### src/rtl/vram_arb_pkg.sv
// ============================================================================
// Module   : vram_arb_pkg
// Purpose  : Shared types and constants for the VRAM bus arbiter.
// Revision : 1.0 - initial release
// ============================================================================
`default_nettype none

package vram_arb_pkg;

    typedef enum logic [2:0] {
        IDLE   = 3'd0,
        ADDR   = 3'd1,
        STROBE = 3'd2,
        DONE   = 3'd3,
        BLOCK  = 3'd4
    } state_t;

    typedef enum logic [1:0] {
        GNT_NONE = 2'd0,
        GNT_PPU  = 2'd1,
        GNT_DMA  = 2'd2,
        GNT_CPU  = 2'd3
    } grant_t;

    localparam logic [7:0] BLOCKED_RDATA = 8'hFF;

    // Counter sized for the largest legal STROBE_CYCLES (7).
    localparam int STROBE_CYCLES_MAX = 7;
    localparam int STROBE_CNT_W      = $clog2(STROBE_CYCLES_MAX + 1);

endpackage : vram_arb_pkg

`default_nettype wire

### src/rtl/vram_arb_prio.sv
// ============================================================================
// Module   : vram_arb_prio
// Purpose  : Combinational fixed-priority picker (PPU > DMA > CPU).
// Revision : 1.0 - initial release
// ============================================================================
`default_nettype none

module vram_arb_prio
    import vram_arb_pkg::*;
(
    input  logic   ppu_req,
    input  logic   dma_req,
    input  logic   cpu_req,
    input  logic   ppu_active,
    input  logic   lockout_en,
    output grant_t grant,
    output logic   blocked
);

    always_comb begin
        grant   = GNT_NONE;
        blocked = 1'b0;
        if (ppu_req) begin
            grant = GNT_PPU;
        end else if (dma_req) begin
            grant = GNT_DMA;
        end else if (cpu_req) begin
            grant   = GNT_CPU;
            blocked = lockout_en & ppu_active;
        end
    end

endmodule : vram_arb_prio

`default_nettype wire

### src/rtl/vram_arbiter.sv
// ============================================================================
// Module   : vram_arbiter
// Purpose  : VRAM bus sequencer arbitrating PPU, OAM DMA and CPU accesses.
//            Optional CPU lockout during pixel transfer: VRAM_ARB_CPU_LOCKOUT_EN
// Revision : 1.0 - initial release
// ============================================================================
`default_nettype none

module vram_arbiter
    import vram_arb_pkg::*;
#(
    parameter int ADDR_W        = 13,
    parameter int DATA_W        = 8,
    parameter int STROBE_CYCLES = 2
) (
    input  logic              clk,
    input  logic              nreset,
    input  logic              ppu_active,
    input  logic              ppu_req,
    input  logic [ADDR_W-1:0] ppu_addr,
    output logic              ppu_ack,
    output logic [DATA_W-1:0] ppu_rdata,
    input  logic              dma_req,
    input  logic [ADDR_W-1:0] dma_addr,
    output logic              dma_ack,
    output logic [DATA_W-1:0] dma_rdata,
    input  logic              cpu_req,
    input  logic              cpu_we,
    input  logic [ADDR_W-1:0] cpu_addr,
    input  logic [DATA_W-1:0] cpu_wdata,
    output logic              cpu_ack,
    output logic [DATA_W-1:0] cpu_rdata,
    output logic [ADDR_W-1:0] ma,
    output logic [DATA_W-1:0] md_o,
    output logic              md_oe,
    input  logic [DATA_W-1:0] md_i,
    output logic              mcs,
    output logic              moe,
    output logic              mwr,
    output logic              busy
);

`ifdef VRAM_ARB_CPU_LOCKOUT_EN
    localparam logic c_lockout_en = 1'b1;
`else
    localparam logic c_lockout_en = 1'b0;
`endif

    state_t                  r_state, w_state_nx;
    grant_t                  r_grant, w_gnt;
    logic [STROBE_CNT_W-1:0] r_cnt;
    logic                    r_we, w_we_nx;
    logic                    w_arb, w_take, w_blocked, w_last;
    logic                    w_ppu_req, w_dma_req, w_cpu_req;
    logic [ADDR_W-1:0]       w_addr_sel;

    logic [ADDR_W-1:0]       r_ma;
    logic [DATA_W-1:0]       r_md_o, r_ppu_rdata, r_dma_rdata, r_cpu_rdata;
    logic                    r_md_oe, r_mcs, r_moe, r_mwr, r_busy;
    logic                    r_ppu_ack, r_dma_ack, r_cpu_ack;

    assign w_arb  = (r_state == IDLE) || (r_state == DONE);
    assign w_last = (r_state == STROBE) && (r_cnt == '0);

    // In DONE the finishing requester still holds req; mask it so it is not re-granted.
    assign w_ppu_req = w_arb & ppu_req & ~((r_state == DONE) && (r_grant == GNT_PPU));
    assign w_dma_req = w_arb & dma_req & ~((r_state == DONE) && (r_grant == GNT_DMA));
    assign w_cpu_req = w_arb & cpu_req & ~((r_state == DONE) && (r_grant == GNT_CPU));

    vram_arb_prio u_prio (
        .ppu_req    (w_ppu_req),
        .dma_req    (w_dma_req),
        .cpu_req    (w_cpu_req),
        .ppu_active (ppu_active),
        .lockout_en (c_lockout_en),
        .grant      (w_gnt),
        .blocked    (w_blocked)
    );

    assign w_take = (w_gnt != GNT_NONE) && !w_blocked;

    always_comb begin
        w_state_nx = r_state;
        w_we_nx    = w_take ? ((w_gnt == GNT_CPU) && cpu_we) : r_we;
        w_addr_sel = cpu_addr;
        case (w_gnt)
            GNT_PPU: w_addr_sel = ppu_addr;
            GNT_DMA: w_addr_sel = dma_addr;
            default: w_addr_sel = cpu_addr;
        endcase
        case (r_state)
            IDLE, DONE: begin
                if (w_blocked)   w_state_nx = BLOCK;
                else if (w_take) w_state_nx = ADDR;
                else             w_state_nx = IDLE;
            end
            ADDR:    w_state_nx = STROBE;
            STROBE:  if (w_last) w_state_nx = DONE;
            BLOCK:   w_state_nx = IDLE;
            default: w_state_nx = IDLE;
        endcase
    end

    // Bus outputs are decoded from the next state so every pin leaves a flop.
    always_ff @(posedge clk or negedge nreset) begin
        if (!nreset) begin
            r_state     <= IDLE;
            r_grant     <= GNT_NONE;
            r_cnt       <= '0;
            r_we        <= 1'b0;
            r_ma        <= '0;
            r_md_o      <= '0;
            r_md_oe     <= 1'b0;
            r_mcs       <= 1'b0;
            r_moe       <= 1'b0;
            r_mwr       <= 1'b0;
            r_busy      <= 1'b0;
            r_ppu_ack   <= 1'b0;
            r_dma_ack   <= 1'b0;
            r_cpu_ack   <= 1'b0;
            r_ppu_rdata <= '0;
            r_dma_rdata <= '0;
            r_cpu_rdata <= '0;
        end else begin
            r_state <= w_state_nx;
            if (r_state == ADDR)
                r_cnt <= STROBE_CNT_W'(STROBE_CYCLES - 1);
            else if ((r_state == STROBE) && (r_cnt != '0))
                r_cnt <= r_cnt - 1'b1;
            if (w_take) begin
                r_grant <= w_gnt;
                r_we    <= w_we_nx;
                r_ma    <= w_addr_sel;
                if (w_we_nx) r_md_o <= cpu_wdata;
            end
            r_mcs   <= (w_state_nx == ADDR) || (w_state_nx == STROBE);
            r_moe   <= (w_state_nx == STROBE) && !w_we_nx;
            r_mwr   <= (w_state_nx == STROBE) && w_we_nx;
            r_md_oe <= w_we_nx && ((w_state_nx == ADDR) || (w_state_nx == STROBE) ||
                                   (w_state_nx == DONE));
            r_busy  <= (w_state_nx != IDLE);
            r_ppu_ack <= w_last && (r_grant == GNT_PPU);
            r_dma_ack <= w_last && (r_grant == GNT_DMA);
            r_cpu_ack <= (w_last && (r_grant == GNT_CPU)) || w_blocked;
            if (w_last && !r_we) begin
                case (r_grant)
                    GNT_PPU: r_ppu_rdata <= md_i;
                    GNT_DMA: r_dma_rdata <= md_i;
                    GNT_CPU: r_cpu_rdata <= md_i;
                    default: ;
                endcase
            end
            if (w_blocked) r_cpu_rdata <= DATA_W'(BLOCKED_RDATA);
        end
    end

    assign ma        = r_ma;
    assign md_o      = r_md_o;
    assign md_oe     = r_md_oe;
    assign mcs       = r_mcs;
    assign moe       = r_moe;
    assign mwr       = r_mwr;
    assign busy      = r_busy;
    assign ppu_ack   = r_ppu_ack;
    assign dma_ack   = r_dma_ack;
    assign cpu_ack   = r_cpu_ack;
    assign ppu_rdata = r_ppu_rdata;
    assign dma_rdata = r_dma_rdata;
    assign cpu_rdata = r_cpu_rdata;

endmodule : vram_arbiter

`default_nettype wire

### config.mk
export PLATFORM = asap7
export DESIGN_NAME = vram_arbiter
export DESIGN_NICKNAME = d
export VERILOG_FILES = /design/src/rtl/vram_arb_pkg.sv /design/src/rtl/vram_arb_prio.sv /design/src/rtl/vram_arbiter.sv
export SDC_FILE = /design/constraint.sdc
export NUM_CORES = 1
export LEC_CHECK = 0
export BUFFER_PORTS_ARGS = -buffer_cell BUFx2_ASAP7_75t_R
export CORE_ASPECT_RATIO = 1.2
export CORE_UTILIZATION = 46
export CORNER = TC
export DETAILED_ROUTE_END_ITERATION = 10
export GPL_ROUTABILITY_DRIVEN = 0
export GPL_TIMING_DRIVEN = 0
export HOLD_SLACK_MARGIN = 15.0
export PLACE_DENSITY_LB_ADDON = 0.1
export SETUP_SLACK_MARGIN = 20.0
export SYNTH_ARGS = -nofsm -noshare
export SYNTH_HDL_FRONTEND = slang
export SYNTH_SLANG_ARGS = --single-unit
### constraint.sdc
# times in ps, capacitances in fF
create_clock -name clk -period 320 [get_ports clk]
set_input_delay 48 -clock clk [delete_from_list [all_inputs] [get_ports clk]]
set_output_delay 48 -clock clk [all_outputs]
set_load 2 [all_outputs]
[After elaboration in Yosys (flattened, before gate mapping)]
Cells that the tools add are included.
Cells by class
  add/sub/neg operators: 1
  bitwise operators: 9
  muxes and demuxes: 10
  equality and inequality tests: 12
  reductions and logical operators: 29
Operators by type and width (count)
  $pmux 13 s2: 1
  $logic_and 1x1->1: 13
  $eq 3x2->1 const B: 4
  $mux 3: 3
  $pmux 3 s3: 1
  $eq 2x2->1 const B: 4
  $reduce_and 2->1: 4
  $and 1x1->1: 6
  $eq 3x1->1 const B: 2
  $logic_not 3->1: 2
  $mux 2: 3
  $reduce_bool 3->1: 2
  $eq 2x1->1 const B: 2
  $reduce_bool 2->1: 2
  $logic_or 1x1->1: 3
  $not 1->1: 3
  $sub 3x1->3 const B: 1
  $logic_not 1->1: 2
  $mux 1: 2
  $reduce_or 2->1: 1
Word-level totals
  logic and storage cells: 78
  flip-flop bits (word level): 62

[Longest topological paths before layout]
Gate-level depths: netlist of the first run.
  depth in word-level cells: 14
  gate-level depth with buffers: 8

[Hierarchy]
A second synthesis of the first run with hierarchy kept.
Unflattened totals
  cell total of the unflattened synthesis: 358
  area total of the unflattened synthesis: 48.027 um2
By module, submodules not included
  vram_arbiter: cells each 353, area each 47.429 um2, times used 1
  vram_arb_prio: cells each 5, area each 0.598 um2, times used 1

[Worst setup path after synthesis of the first run]
Ideal clock, no wire load.
  path kind: reg-to-reg
  start: register r_state[0]
  end: register r_ppu_rdata[5] (netlist: ppu_rdata[5])
  cell stages (with the launch flop): 9
  library setup time: 18.8 ps
  required time: 301.2 ps
  arrival: 255.5 ps
  buffers on the path: 3
  setup slack: 45.8 ps
  path through: DFFASRHQNx1 BUFx6f INVx2 OR5x1 OR3x1 BUFx6f BUFx12f NAND2x1 OA21x2
On the way
  word-level cells in the longest chain between the ends: 4
Ends and longest elaborated chain
  start: declaration: RTL line vram_arbiter.sv:49  | state_t r_state, w_state_nx;
  start signal: assignment: RTL line vram_arbiter.sv:125  | r_state <= w_state_nx;
  $eq 3x2->1: RTL line vram_arbiter.sv:63  | assign w_last = (r_state == STROBE) && (r_cnt == '0);
  $logic_and 1x1->1: RTL line vram_arbiter.sv:63
  $logic_and 1x1->1: RTL line vram_arbiter.sv:145  | if (w_last && !r_we) begin
  $reduce_and 2->1 (no line)
  end signal: assignment: RTL line vram_arbiter.sv:147  | GNT_PPU: r_ppu_rdata <= md_i;
  end: declaration: RTL line vram_arbiter.sv:58  | logic [DATA_W-1:0] r_md_o, r_ppu_rdata, r_dma_rdata, r_cpu_rdata;
No other way between the ends.
A chain may end at the register's enable or synchronous reset.

[Final worst setup path of the first run]
  start: register r_state[1]
  end: register r_ma[12] (netlist: ma[12])
On the way
  word-level cells in the longest chain between the ends: 9
Ends and longest elaborated chain
  $eq 3x2->1 or $logic_not 3->1 (tied branches)
  $logic_or 1x1->1 or $logic_and 1x1->1 (tied branches): RTL line vram_arbiter.sv:62, vram_arbiter.sv:68
  $and 1x1->1 or $not 1->1 (tied branches): RTL line vram_arbiter.sv:68  | assign w_cpu_req = w_arb & cpu_req & ~((r_state == DONE) && (r_grant == GNT_CPU));
  $and 1x1->1: RTL line vram_arbiter.sv:68
  $mux 2: RTL line vram_arb_prio.sv:27  | end else if (cpu_req) begin
  $mux 2: RTL line vram_arb_prio.sv:25  | end else if (dma_req) begin
  $mux 2 (*): RTL line vram_arb_prio.sv:23  | if (ppu_req) begin
  $eq 2x2->1 or $eq 2x1->1 (tied branches): RTL line vram_arbiter.sv:86  | case (w_gnt)
  $pmux 13 s2: RTL line vram_arbiter.sv:86
  end signal: assignment: RTL line vram_arbiter.sv:133  | r_ma <= w_addr_sel;
  end: declaration: RTL line vram_arbiter.sv:57  | logic [ADDR_W-1:0] r_ma;
Every way passes the cells marked *; elsewhere a longest branch is shown, timed or not.

==> results.md, run 1 <==
* Final min period at 291.8 ps
* Total placed cells including tap cells at 570
* Slowest stage cell, crit path: DFFASRHQNx1
* Slew Limit Fails at 0
* Critical path class: reg -> reg
* Critical path startpoint category: register
* CP endpoint kind: register
* DRT Pass-1 Iters at 3
* Sequential cell area at 23.12 µm²
* Clock Latency Late Sink at 60 ps
* RSZ-0062 raised after global routing: yes
* All-layer global routing usage at 8.572%
* CP top delay family: compound AO/OA/AOI/OAI gates
* Hpwl dp at 720.5 µm
* Avg Cell Area, Syn at 0.1434 µm²
* PortBufs at 112
* Max Cap Violations at 0
* Post-Syn Area at 45.61 µm²
* Footprint of the multi-input gates at 17.42 µm²
* Crit-path cells: BUFx4f > AND2x2 > AO21x2 > NAND2x1 > BUFx2 > OA21x2 > OA33x2
* Peak Freq at 3427 MHz
* Die area at 143.1 µm²
* CTS tree: built
* Area grow syn2layout at 35.26%
* Nets at 579
* TritonCTS Sinks at 61
* WP buf/inv at 2
* NetSw at 503.8 µW
* CTS Buf Count at 9
* Via count of the first global-routing pass at 3,478
* Drt wl/cell at 1.592 µm
* CTS Buffer Depth at 2
* Status: finished, final reports clean
* Final TNS setup at 0 ps
* Relative slew slack at 12.46%
* Clk slew on worst S/H paths at 19 ps
* Number of nets still failing antenna checks after routing at 0
* Pleak at 43.92 nW
* DP Area at 58.73 µm²
* Die height at 12.91 µm
* Setup Slack @ Placement at 29.37 ps
* Core outline area at 97.39 µm²
* Die X at 11.09 µm
* Power share of the sequential group at 31.0%
* Final hold vios at 0
* Cell Pwr Density at 22,620 nW/µm²
* Initial drt markers at 121
* Worst r2r path cells at 7
* Critical path depth in cells at 7
* Layout Utilization at 63.34%
* Register area share after synthesis at 50.70%
* Setup violators final at 0
* Synth Register Bits at 61
* Worst path max stage delay at 60 ps
* Tcrit/Tclk final at 91.18%
* Share of layout cells above drive strength 1 at 48.46%
* ANT cells at 0
* Worst Path Arrival at 334 ps
* Max rail drop VDD at 6.325 mV
* Cell variety after synth at 32
* Final Worst Setup Slack at 28.24 ps
* Switching share of power at 36.10%
* Slew @ Worst Pin at 280.1 ps
* First-pass GRT wire length at 1.576 mm
* Global route overflow at 0
* FILL cells at 543
* Via count at 3,454
* Vias per Instance at 5.757
* Root buffer cell: BUFx4
* Largest net degree at the start of global routing at 62
* Non-filler cells, final at 600
* Combinational Power Share at 56.5%
* Int Pwr at 891.7 µW
* Clock skew at 3.439 ps
* Worst EP required at 362 ps
* H-tree depth reported by CTS at 3
* Crit Path Max Fanout at 10
* # DRC at 0
* Hold Path Class: in -> reg
* Routed wire length at 955 µm
* Clk pwr share at 12.5%
* Commonest non-fill, non-tap cell in the layout: BUFx2
* Hold depth at 3
* Synth warn at 1
* Most frequent cells in the layout: BUFx2, INVx1, DFFASRHQNx1, TIEHIx1, OA21x2
* Rows at 40
* Cells after synthesis at 318
* # IOs at 115
* Initial cell density of the core at 46.83%
* Post-route standard cell area excluding fillers at 61.69 µm²
[power by group through the flow]
stage / Clock [mW] / Sequential, mW / Combinational [mW]
after floorplan: 0 / 0.433 / 0.610
after global placement: 0 / 0.439 / 0.778
after detailed placement: 0 / 0.440 / 0.784
after CTS: 0.177 / 0.434 / 0.789
after global routing: 0.185 / 0.440 / 0.828
final: 0.175 / 0.433 / 0.788
[kinds of logic (layout without fill, tap and decap cells)]
group / after synthesis / in the layout / synth area share [%]
XOR/XNOR: 1 / 1 / 0.3517
buffers and inverters: 83 / 225 / 11.00
AND/OR/NAND/NOR: 92 / 92 / 18.89
AO/OA/AOI/OAI: 80 / 80 / 18.96
flip-flops: 61 / 61 / 50.70
other: 1 / 61 / 0.09591
[sequential cells by signal (all words and copies together) (netlist names), 2 cells and up]
| signal | flops |
|---|---|
| cpu_rdata | 8 |
| dma_rdata | 8 |
| ma | 13 |
| md_o | 8 |
| ppu_rdata | 8 |
| r_cnt | 3 |
| r_grant | 2 |
| r_state | 2 |
[metal layers]
layer	share of wire, %	up-vias	global-route usage [%]	wire length (µm)
M5	4.5	0	3.367	43
M1	-	1366	-	-
M7	0	-	0	0
M6	0	0	0	0
M2	35	1801	17.16	335
M4	12	57	4.895	118
M3	48	230	16.94	456
[cell type report]
class	instances	area share (%)
tie	61	4.325
sequential	61	37.49
tap	80	3.782
clock buffer	14	2.836
buffer	18	3.522
multi-input combinational	173	28.24
inverter	65	4.656
timing repair buffer	128	15.15
[cells in the mapped netlist, drive strengths merged]
cell       instances  area (µm²)
AND4               2      0.2041
OR4                2      0.2041
OAI21              3      0.3499
NAND3              1      0.2916
OA21              36       3.674
OR2                1     0.08748
DFFASRHQN         61       23.12
XNOR2              1      0.1604
TIEHI              1     0.04374
BUF               18       2.143
INV               65       2.872
OR3                6      0.5249
AND2              32       2.799
AO32               2      0.2333
AOI21              3      0.3499
AO21              20       1.764
NOR2              14       1.225
AND5               1      0.2916
NAND2             21       1.895
AO221              1      0.1458
OA33              13       1.895
OR5                1      0.1166
OA211              2      0.2333
AND3              11      0.9769
[stage by stage]
| step | hold slack [ps] | total power [mW] |
|---|---|---|
| detailed placement | 69.76 | 1.224 |
| floorplan | 26.84 | 1.043 |
| finish | 19.26 | 1.395 |
| global placement | 69.57 | 1.217 |
| global route | 16.54 | 1.453 |
| CTS | 15.09 | 1.400 |
[final timing paths]
path	startpoint	endpoint	slack [ps]
worst max-delay path	r_state[1]$_DFF_PN0_	ma[12]$_DFFE_PN0P_	28
worst min-delay path	dma_req	r_grant[1]$_DFFE_PN0P_	19
worst max register to register	r_state[1]$_DFF_PN0_	ma[12]$_DFFE_PN0P_	28
worst min register to register	md_o[7]$_DFFE_PN0P_	md_o[7]$_DFFE_PN0P_	70
max in group asynchronous	nreset	r_grant[0]$_DFFE_PN0P_	225
min in group asynchronous	nreset	ppu_rdata[5]$_DFFE_PN0P_	31
[worst reg2reg max path, stage delays in order (launching register included)]
cell,delay [ps]
DFFASRHQNx1,60
BUFx4f,29
AND2x2,30
AO21x2,34
NAND2x1,26
BUFx2,41
OA21x2,30
OA33x2,25
[timing repair]
item	4_1_cts	5_1_grt
resized for setup	0	1
setup buffers	0	1
hold buffers	9	6
endpoints found under the setup margin	0	11
endpoints found under the hold margin	25	6
(Power assumes the default switching activity.)
==> inputs of run 2 (changes only) <==
Settings changed: ABC_AREA from default to 1.
==> run 2 against run 1 <==
  * Design area up 17%
  * Synthesized cell count up 19%
  * First-iteration DRC count is 41% lower
  * Total power grew 6.4%
  * Global-route usage increased by 0.10 points
  * Flip-flop and latch count unchanged
  * Maximum frequency is 0.59% higher
  * Combinational power rose by 12%
  * Via count increased by 13%
  * Non-clock buffer count is 21 higher
  * Utilization shrank 0.22 points
  * Critical path type unchanged
==> results.md, run 2 <==
* Via count of the first global-routing pass at 3,994
* PortBufs at 113
* Final hold slack at 17.52 ps
* Power share of the sequential group at 29.8%
* Top cell type's share of synthesized area at 42.97%
* Crit Path Max Fanout at 10
* Hold depth at 4
* Post-route standard cell area excluding fillers at 72.03 µm²
* Rows at 43
* Largest register FFs at 13
* Slew Limit Fails at 0
* Peak Freq at 3448 MHz
* Tot Pwr at 1.484 mW
* Final min period at 290.1 ps
* Number of nets still failing antenna checks after routing at 0
* Post-Syn Area at 53.82 µm²
* # IOs at 115
* Root buffer cell: BUFx4
* Adder-cell share of the synthesized area at 0%
* Initial drt markers at 71
* ANT cells at 0
* Worst EP required at 364 ps
* Worst r2r path cells at 8
* M3 wire length at 548 µm
* CTS Buf Count at 9
* Commonest non-fill, non-tap cell in the layout: BUFx2
* Tcrit/Tclk final at 90.64%
* Xor-xnor portion of the synthesized cell area at 0%
* Cell variety after synth at 22
* Compound-Gate Fraction of Synth Area at 15.82%
* TritonCTS Sinks at 61
* All-layer global routing usage at 8.675%
* Area grow syn2layout at 33.84%
* Layout Utilization at 63.12%
* RSZ-0062 raised after global routing: yes
* Clock skew at 4.196 ps
* Slew @ Worst Pin at 283.9 ps
* Hold Path Class: in -> reg
* Most frequent cells in the layout: BUFx2, INVx1, DFFASRHQNx1, TIEHIx1, OAI21x1
* Top Metal Used: M5
* Routed wire length at 1.098 mm
* Top cells by count, synth: INVx1, DFFASRHQNx1, OAI21x1, NOR3x1, AOI21x1
* Die area at 164.4 µm²
* Critical path class: reg -> reg
* Setup violators final at 0
* Max rail drop VDD at 9.071 mV
* Switching share of power at 46.48%
* CTS Buffer Depth at 2
* Hpwl dp at 873.7 µm
* Simple-gate area share of the yosys netlist at 31.08%
* DRT Pass-1 Iters at 3
* Pleak at 47.07 nW
* Worst Path Arrival at 334 ps
* Cell Pwr Density at 20,610 nW/µm²
* Int Pwr at 794.4 µW
* FILL cells at 664
* Largest net degree at the start of global routing at 62
* M4 wire length at 97 µm
* Final TNS setup at 0 ps
* Share of layout cells above drive strength 1 at 33.06%
* Area contributors post-synth: DFFASRHQNx1, NOR3x1, OAI21x1
* Core outline area at 114.1 µm²
* CP endpoint kind: register
* Max Cap Violations at 0
* Vias per Instance at 5.644
* Clk pwr share at 11.0%
* Clk slew on worst S/H paths at 22 ps
* Worst path max stage delay at 76 ps
* Register area share after synthesis at 42.97%
* Largest family of logic cells by synthesized area: simple AND/OR/NAND/NOR gates
* First-pass GRT wire length at 1.823 mm
* Crit-path cells: INVx2 > NOR2x1 > AOI21x1 > NAND2x1 > NAND2x1 > BUFx3 > NOR3x1 > AOI21x1
* Most frequent cell after synthesis: INVx1
* Cells after synthesis at 379
* Total placed cells including tap cells at 638
* Synth warn at 1
* Setup Slack @ Placement at -9.749 ps
* H-tree depth reported by CTS at 3
* Die height at 13.85 µm
* Initial cell density of the core at 47.16%
* Critical path startpoint category: register
* DP Area at 67.21 µm²
* Status: finished, final reports clean
* # DRC at 0
* CTS tree: built
* Routed M2 length at 390 µm
* Nets at 662
* Clock Latency Late Sink at 63 ps
* Synth Register Bits at 61
* Relative slew slack at 11.28%
* Non-filler cells, final at 691
* Via count at 3,900
* Final hold vios at 0
* Global route overflow at 0
* Die X at 11.87 µm
* Top_reg_cell synth: DFFASRHQNx1
* Avg Cell Area, Syn at 0.1420 µm²
* Async SR Flop Fraction at 100.0%
* Yosys top cell by area: DFFASRHQNx1
* Combinational Power Share at 59.2%
* NetSw at 690.0 µW
* Final Worst Setup Slack at 29.94 ps
* Slowest stage cell, crit path: DFFASRHQNx1
* Drt wl/cell at 1.589 µm
[run 2: changes by cell type after synthesis, moves of 5 or more]
cell     before  now
AOI21x1       3   29
OAI21x1       3   41
NOR2x1       14   23
AND2x2       32    5
AO21x1       19    4
NAND3x1       0   24
OA33x2       13    0
NOR3x1        0   31
NAND2x1      20   25
AND3x1       10   18
OA21x2       36    0
INVx1        63   86
[run 2: critical path: cells and delay by family (launching register included)]
kind	cells	cell delay [ps]
AO/OA/AOI/OAI	2	47
buffers and inverters	2	64
flip-flops	1	76
AND/OR/NAND/NOR	4	80
[run 2: power groups by stage]
stage,logic [mW],clock network (mW),registers (mW)
floorplan,0.649,0,0.442
global placement,0.827,0,0.449
detailed placement,0.837,0,0.451
CTS,0.870,0.165,0.443
global route,0.929,0.173,0.450
finish,0.879,0.163,0.443
[run 2: what timing repair did]
item / in CTS / in global routing
hold endpoints to repair: 20 / 0
setup buffers: 8 / 5
gates cloned: 0 / 0
pin swaps: 2 / 3
hold buffers: 24 / 0
resized for setup: 2 / 7
setup endpoints to repair: 26 / 44
[run 2: final timing paths]
check,startpoint,endpoint,slack (ps)
min reg2reg,ppu_rdata[7]$_DFFE_PN0P_,ppu_rdata[7]$_DFFE_PN0P_,56
max in group asynchronous,nreset,r_grant[0]$_DFFE_PN0P_,224
max reg2reg,r_grant[1]$_DFFE_PN0P_,ma[12]$_DFFE_PN0P_,30
min in group asynchronous,nreset,md_o[4]$_DFFE_PN0P_,33
max,r_grant[1]$_DFFE_PN0P_,ma[12]$_DFFE_PN0P_,30
min,ppu_addr[11],ma[11]$_DFFE_PN0P_,18
[run 2: cells by family (layout without fill, tap and decap cells)]
group,Yosys count,after routing
buffers and inverters,105,271
AO/OA/AOI/OAI,74,74
flip-flops,61,61
other,1,61
AND/OR/NAND/NOR,138,138
[run 2: cell type report]
class	instances	area, µm²	share of cell area [%]
multi-input cells	212	25.37	35.22
tie cells	61	2.668	3.704
flip-flops and latches	61	23.12	32.11
well taps	86	2.508	3.482
inverters	88	3.922	5.445
repair buffers	150	11.18	15.53
clock buffers	11	1.196	1.660
clock inverters	5	0.4082	0.5668
plain buffers	17	1.648	2.287
[run 2: layer usage]
metal | track usage (%) | vias to the layer above
M7 | 0 | -
M6 | 0 | 0
M5 | 4.154 | 0
M4 | 3.370 | 67
M3 | 17.32 | 194
M2 | 17.89 | 2071
M1 | - | 1568
==> inputs of run 3 (changes only) <==
Settings changed: BUFFER_PORTS_ARGS -buffer_cell BUFx2_ASAP7_75t_R to default, DONT_BUFFER_PORTS from default to 1, MAX_ROUTING_LAYER from default to M5.
==> run 3 against run 2 <==
  * Via count shrank 2.8%
  * Register-to-register slack is essentially flat
  * Critical path depth did not move
  * Cell count down 7.1%
  * Maximum frequency down 0.30%
  * Worst setup slack lost 0.86 ps
  * Sequential power barely moved
  * Die area stayed put
  * Global-route usage increased by 2.7 points
  * Critical endpoint unchanged
  * Flip-flop and latch count did not move
  * Non-clock buffer count fell by 49
==> results.md, run 3 (synthesis gave the netlist of run 2 again) <==
* Status: finished, final reports clean
* Rows at 43
* Global route overflow at 0
* PortBufs at 0
* Initial cell density of the core at 47.16%
* Footprint of the multi-input gates at 25.37 µm²
* Initial drt markers at 73
* Power share of the sequential group at 30.8%
* Area grow syn2layout at 28.50%
* CP top delay family: simple AND/OR/NAND/NOR gates
* H-tree depth reported by CTS at 3
* DP Area at 58.98 µm²
* Max Cap Violations at 0
* Setup violators final at 0
* Slew Limit Fails at 0
* Via count of the first global-routing pass at 3,800
* First-pass GRT wire length at 1.799 mm
* TritonCTS Sinks at 61
* Hold depth at 3
* M4 wire length at 102 µm
* Crit Path Max Fanout at 10
* Vias per Instance at 5.905
* # IOs at 115
* Die area at 164.4 µm²
* Slowest stage cell, crit path: DFFASRHQNx1
* Final min period at 290.9 ps
* Die height at 13.85 µm
* Cell Pwr Density at 20,760 nW/µm²
* RSZ-0062 raised after global routing: yes
* Largest register FFs at 13
* Peak Freq at 3437 MHz
* Routed wire length at 1.128 mm
* Clock skew at 4.629 ps
* Reg2Reg Setup Slack at 29 ps
* Clock Latency Late Sink at 62 ps
* Final hold vios at 0
* Crit-path cells: BUFx3 > AND2x2 > OAI21x1 > NOR2x1 > BUFx2 > NOR3x1 > NOR2x1 > AOI21x1
* Critical path startpoint category: register
* GRT M2 Usage at 17.73%
* Clk slew on worst S/H paths at 22 ps
* Worst path max stage delay at 80 ps
* R2R Path Start: r_state[1]$_DFF_PN0_
* Layout Utilization at 60.61%
* GRT busiest layer: M3
* Root buffer cell: BUFx4
* Global-route track usage on M3 at 17.96%
* FILL cells at 612
* Int Pwr at 762.6 µW
* CTS Buf Count at 9
* Total placed cells including tap cells at 525
* M4 Resource Use GR at 3.419%
* CP endpoint kind: register
* Hold Crit Endpoint: cpu_rdata[1]$_DFFE_PN0P_
* Tcrit/Tclk final at 90.91%
* Critical path class: reg -> reg
* Sequential cell area at 23.12 µm²
* DRT Pass-1 Iters at 3
* WP buf/inv at 2
* ANT cells at 0
* Slew @ Worst Pin at 199.9 ps
* Hold Path Class: in -> reg
* Combinational Power Share at 55.6%
* Number of nets still failing antenna checks after routing at 0
* Final hold slack at 17.65 ps
* CTS Buffer Depth at 2
* Post-route standard cell area excluding fillers at 69.15 µm²
* Worst EP required at 364 ps
* Drt wl/cell at 1.757 µm
* M3 wire length at 561 µm
* Clk pwr share at 13.5%
* Routed M2 length at 401 µm
* Hold path start: md_i[1]
* Worst r2r path cells at 8
* Reg2reg end: ma[12]$_DFFE_PN0P_
* All-layer global routing usage at 11.34%
* Pleak at 45.35 nW
* NetSw at 673.1 µW
* Commonest non-fill, non-tap cell in the layout: BUFx2
* Non-filler cells, final at 642
* Die X at 11.87 µm
* Via count at 3,791
* Worst Path Arrival at 334 ps
* Max rail drop VDD at 8.488 mV
* # DRC at 0
* Relative slew slack at 37.52%
* Nets at 613
* Core outline area at 114.1 µm²
* Largest net degree at the start of global routing at 45
* Switching share of power at 46.88%
* Share of layout cells above drive strength 1 at 27.16%
* Hpwl dp at 815 µm
* CTS tree: built
* Most frequent cells in the layout: BUFx2, INVx1, DFFASRHQNx1, TIEHIx1, OAI21x1
* Most used cell, CP: NOR2x1
run 3: cell types whose count changed in the layout (fill, tap and decap cells not counted), moves of 3 or more:
cell	change
BUFx3	-4
BUFx10	+3
BUFx6f	+3
INVx3	-3
BUFx2	-51
run 3: layout make-up:
type / count / area share [%]
plain buffers: 17 / 2.404
tie cells: 61 / 3.858
repair buffers: 101 / 11.43
clock buffers: 13 / 2.509
flip-flops and latches: 61 / 33.44
inverters: 88 / 5.672
clock inverters: 3 / 0.3795
well taps: 86 / 3.626
multi-input cells: 212 / 36.69
run 3: metrics by stage:
step	setup TNS, ps	setup WS [ps]	total power [mW]
2_1_floorplan	0	19.59	1.091
3_3_place_gp	-99.51	-11.83	1.162
3_5_place_dp	-113.1	-11.49	1.170
4_1_cts	0	20.60	1.417
5_1_grt	0	17.04	1.498
6_report	0	29.08	1.436
run 3: what timing repair did:
item | CTS | global route
pin swaps | 2 | 5
hold buffers | 85 | 1
endpoints found under the setup margin | 28 | 38
setup buffers | 8 | 6
endpoints found under the hold margin | 108 | 1
cloned | 0 | 1
run 3: power by group through the flow:
stage          Sequential (mW)  Combinational [mW]  Clock (mW)
5_1_grt                  0.449               0.846       0.203
4_1_cts                  0.443               0.777       0.196
2_1_floorplan            0.442               0.649           0
6_report                 0.442               0.799       0.194
3_3_place_gp             0.451               0.712           0
3_5_place_dp             0.451               0.718           0
run 3: worst max path at each step:
stage          slack [ps]                    from  cells past startpoint                  to
2_1_floorplan          20    r_state[1]$_DFF_PN0_                      9     md_oe$_DFF_PN0_
3_3_place_gp          -12    r_state[1]$_DFF_PN0_                      9     md_oe$_DFF_PN0_
3_5_place_dp          -11    r_state[1]$_DFF_PN0_                      9     md_oe$_DFF_PN0_
4_1_cts                21  r_grant[1]$_DFFE_PN0P_                      8   ma[6]$_DFFE_PN0P_
5_1_grt                17    r_state[1]$_DFF_PN0_                      8  ma[12]$_DFFE_PN0P_
6_report               29    r_state[1]$_DFF_PN0_                      8  ma[12]$_DFFE_PN0P_
run 3: worst register-to-register path, stage delays in order, from the launching register on:
cell,delay (ps)
DFFASRHQNx1,80
BUFx3,31
AND2x2,23
OAI21x1,14
NOR2x1,23
BUFx2,49
NOR3x1,23
NOR2x1,16
AOI21x1,14
run 3: layer usage:
layer,part of all wire [%],vias to the layer above
M3,50,214
M2,36,2044
M1,-,1470
M4,9.0,63
M5,5.6,0
M7,0,-
M6,0,0
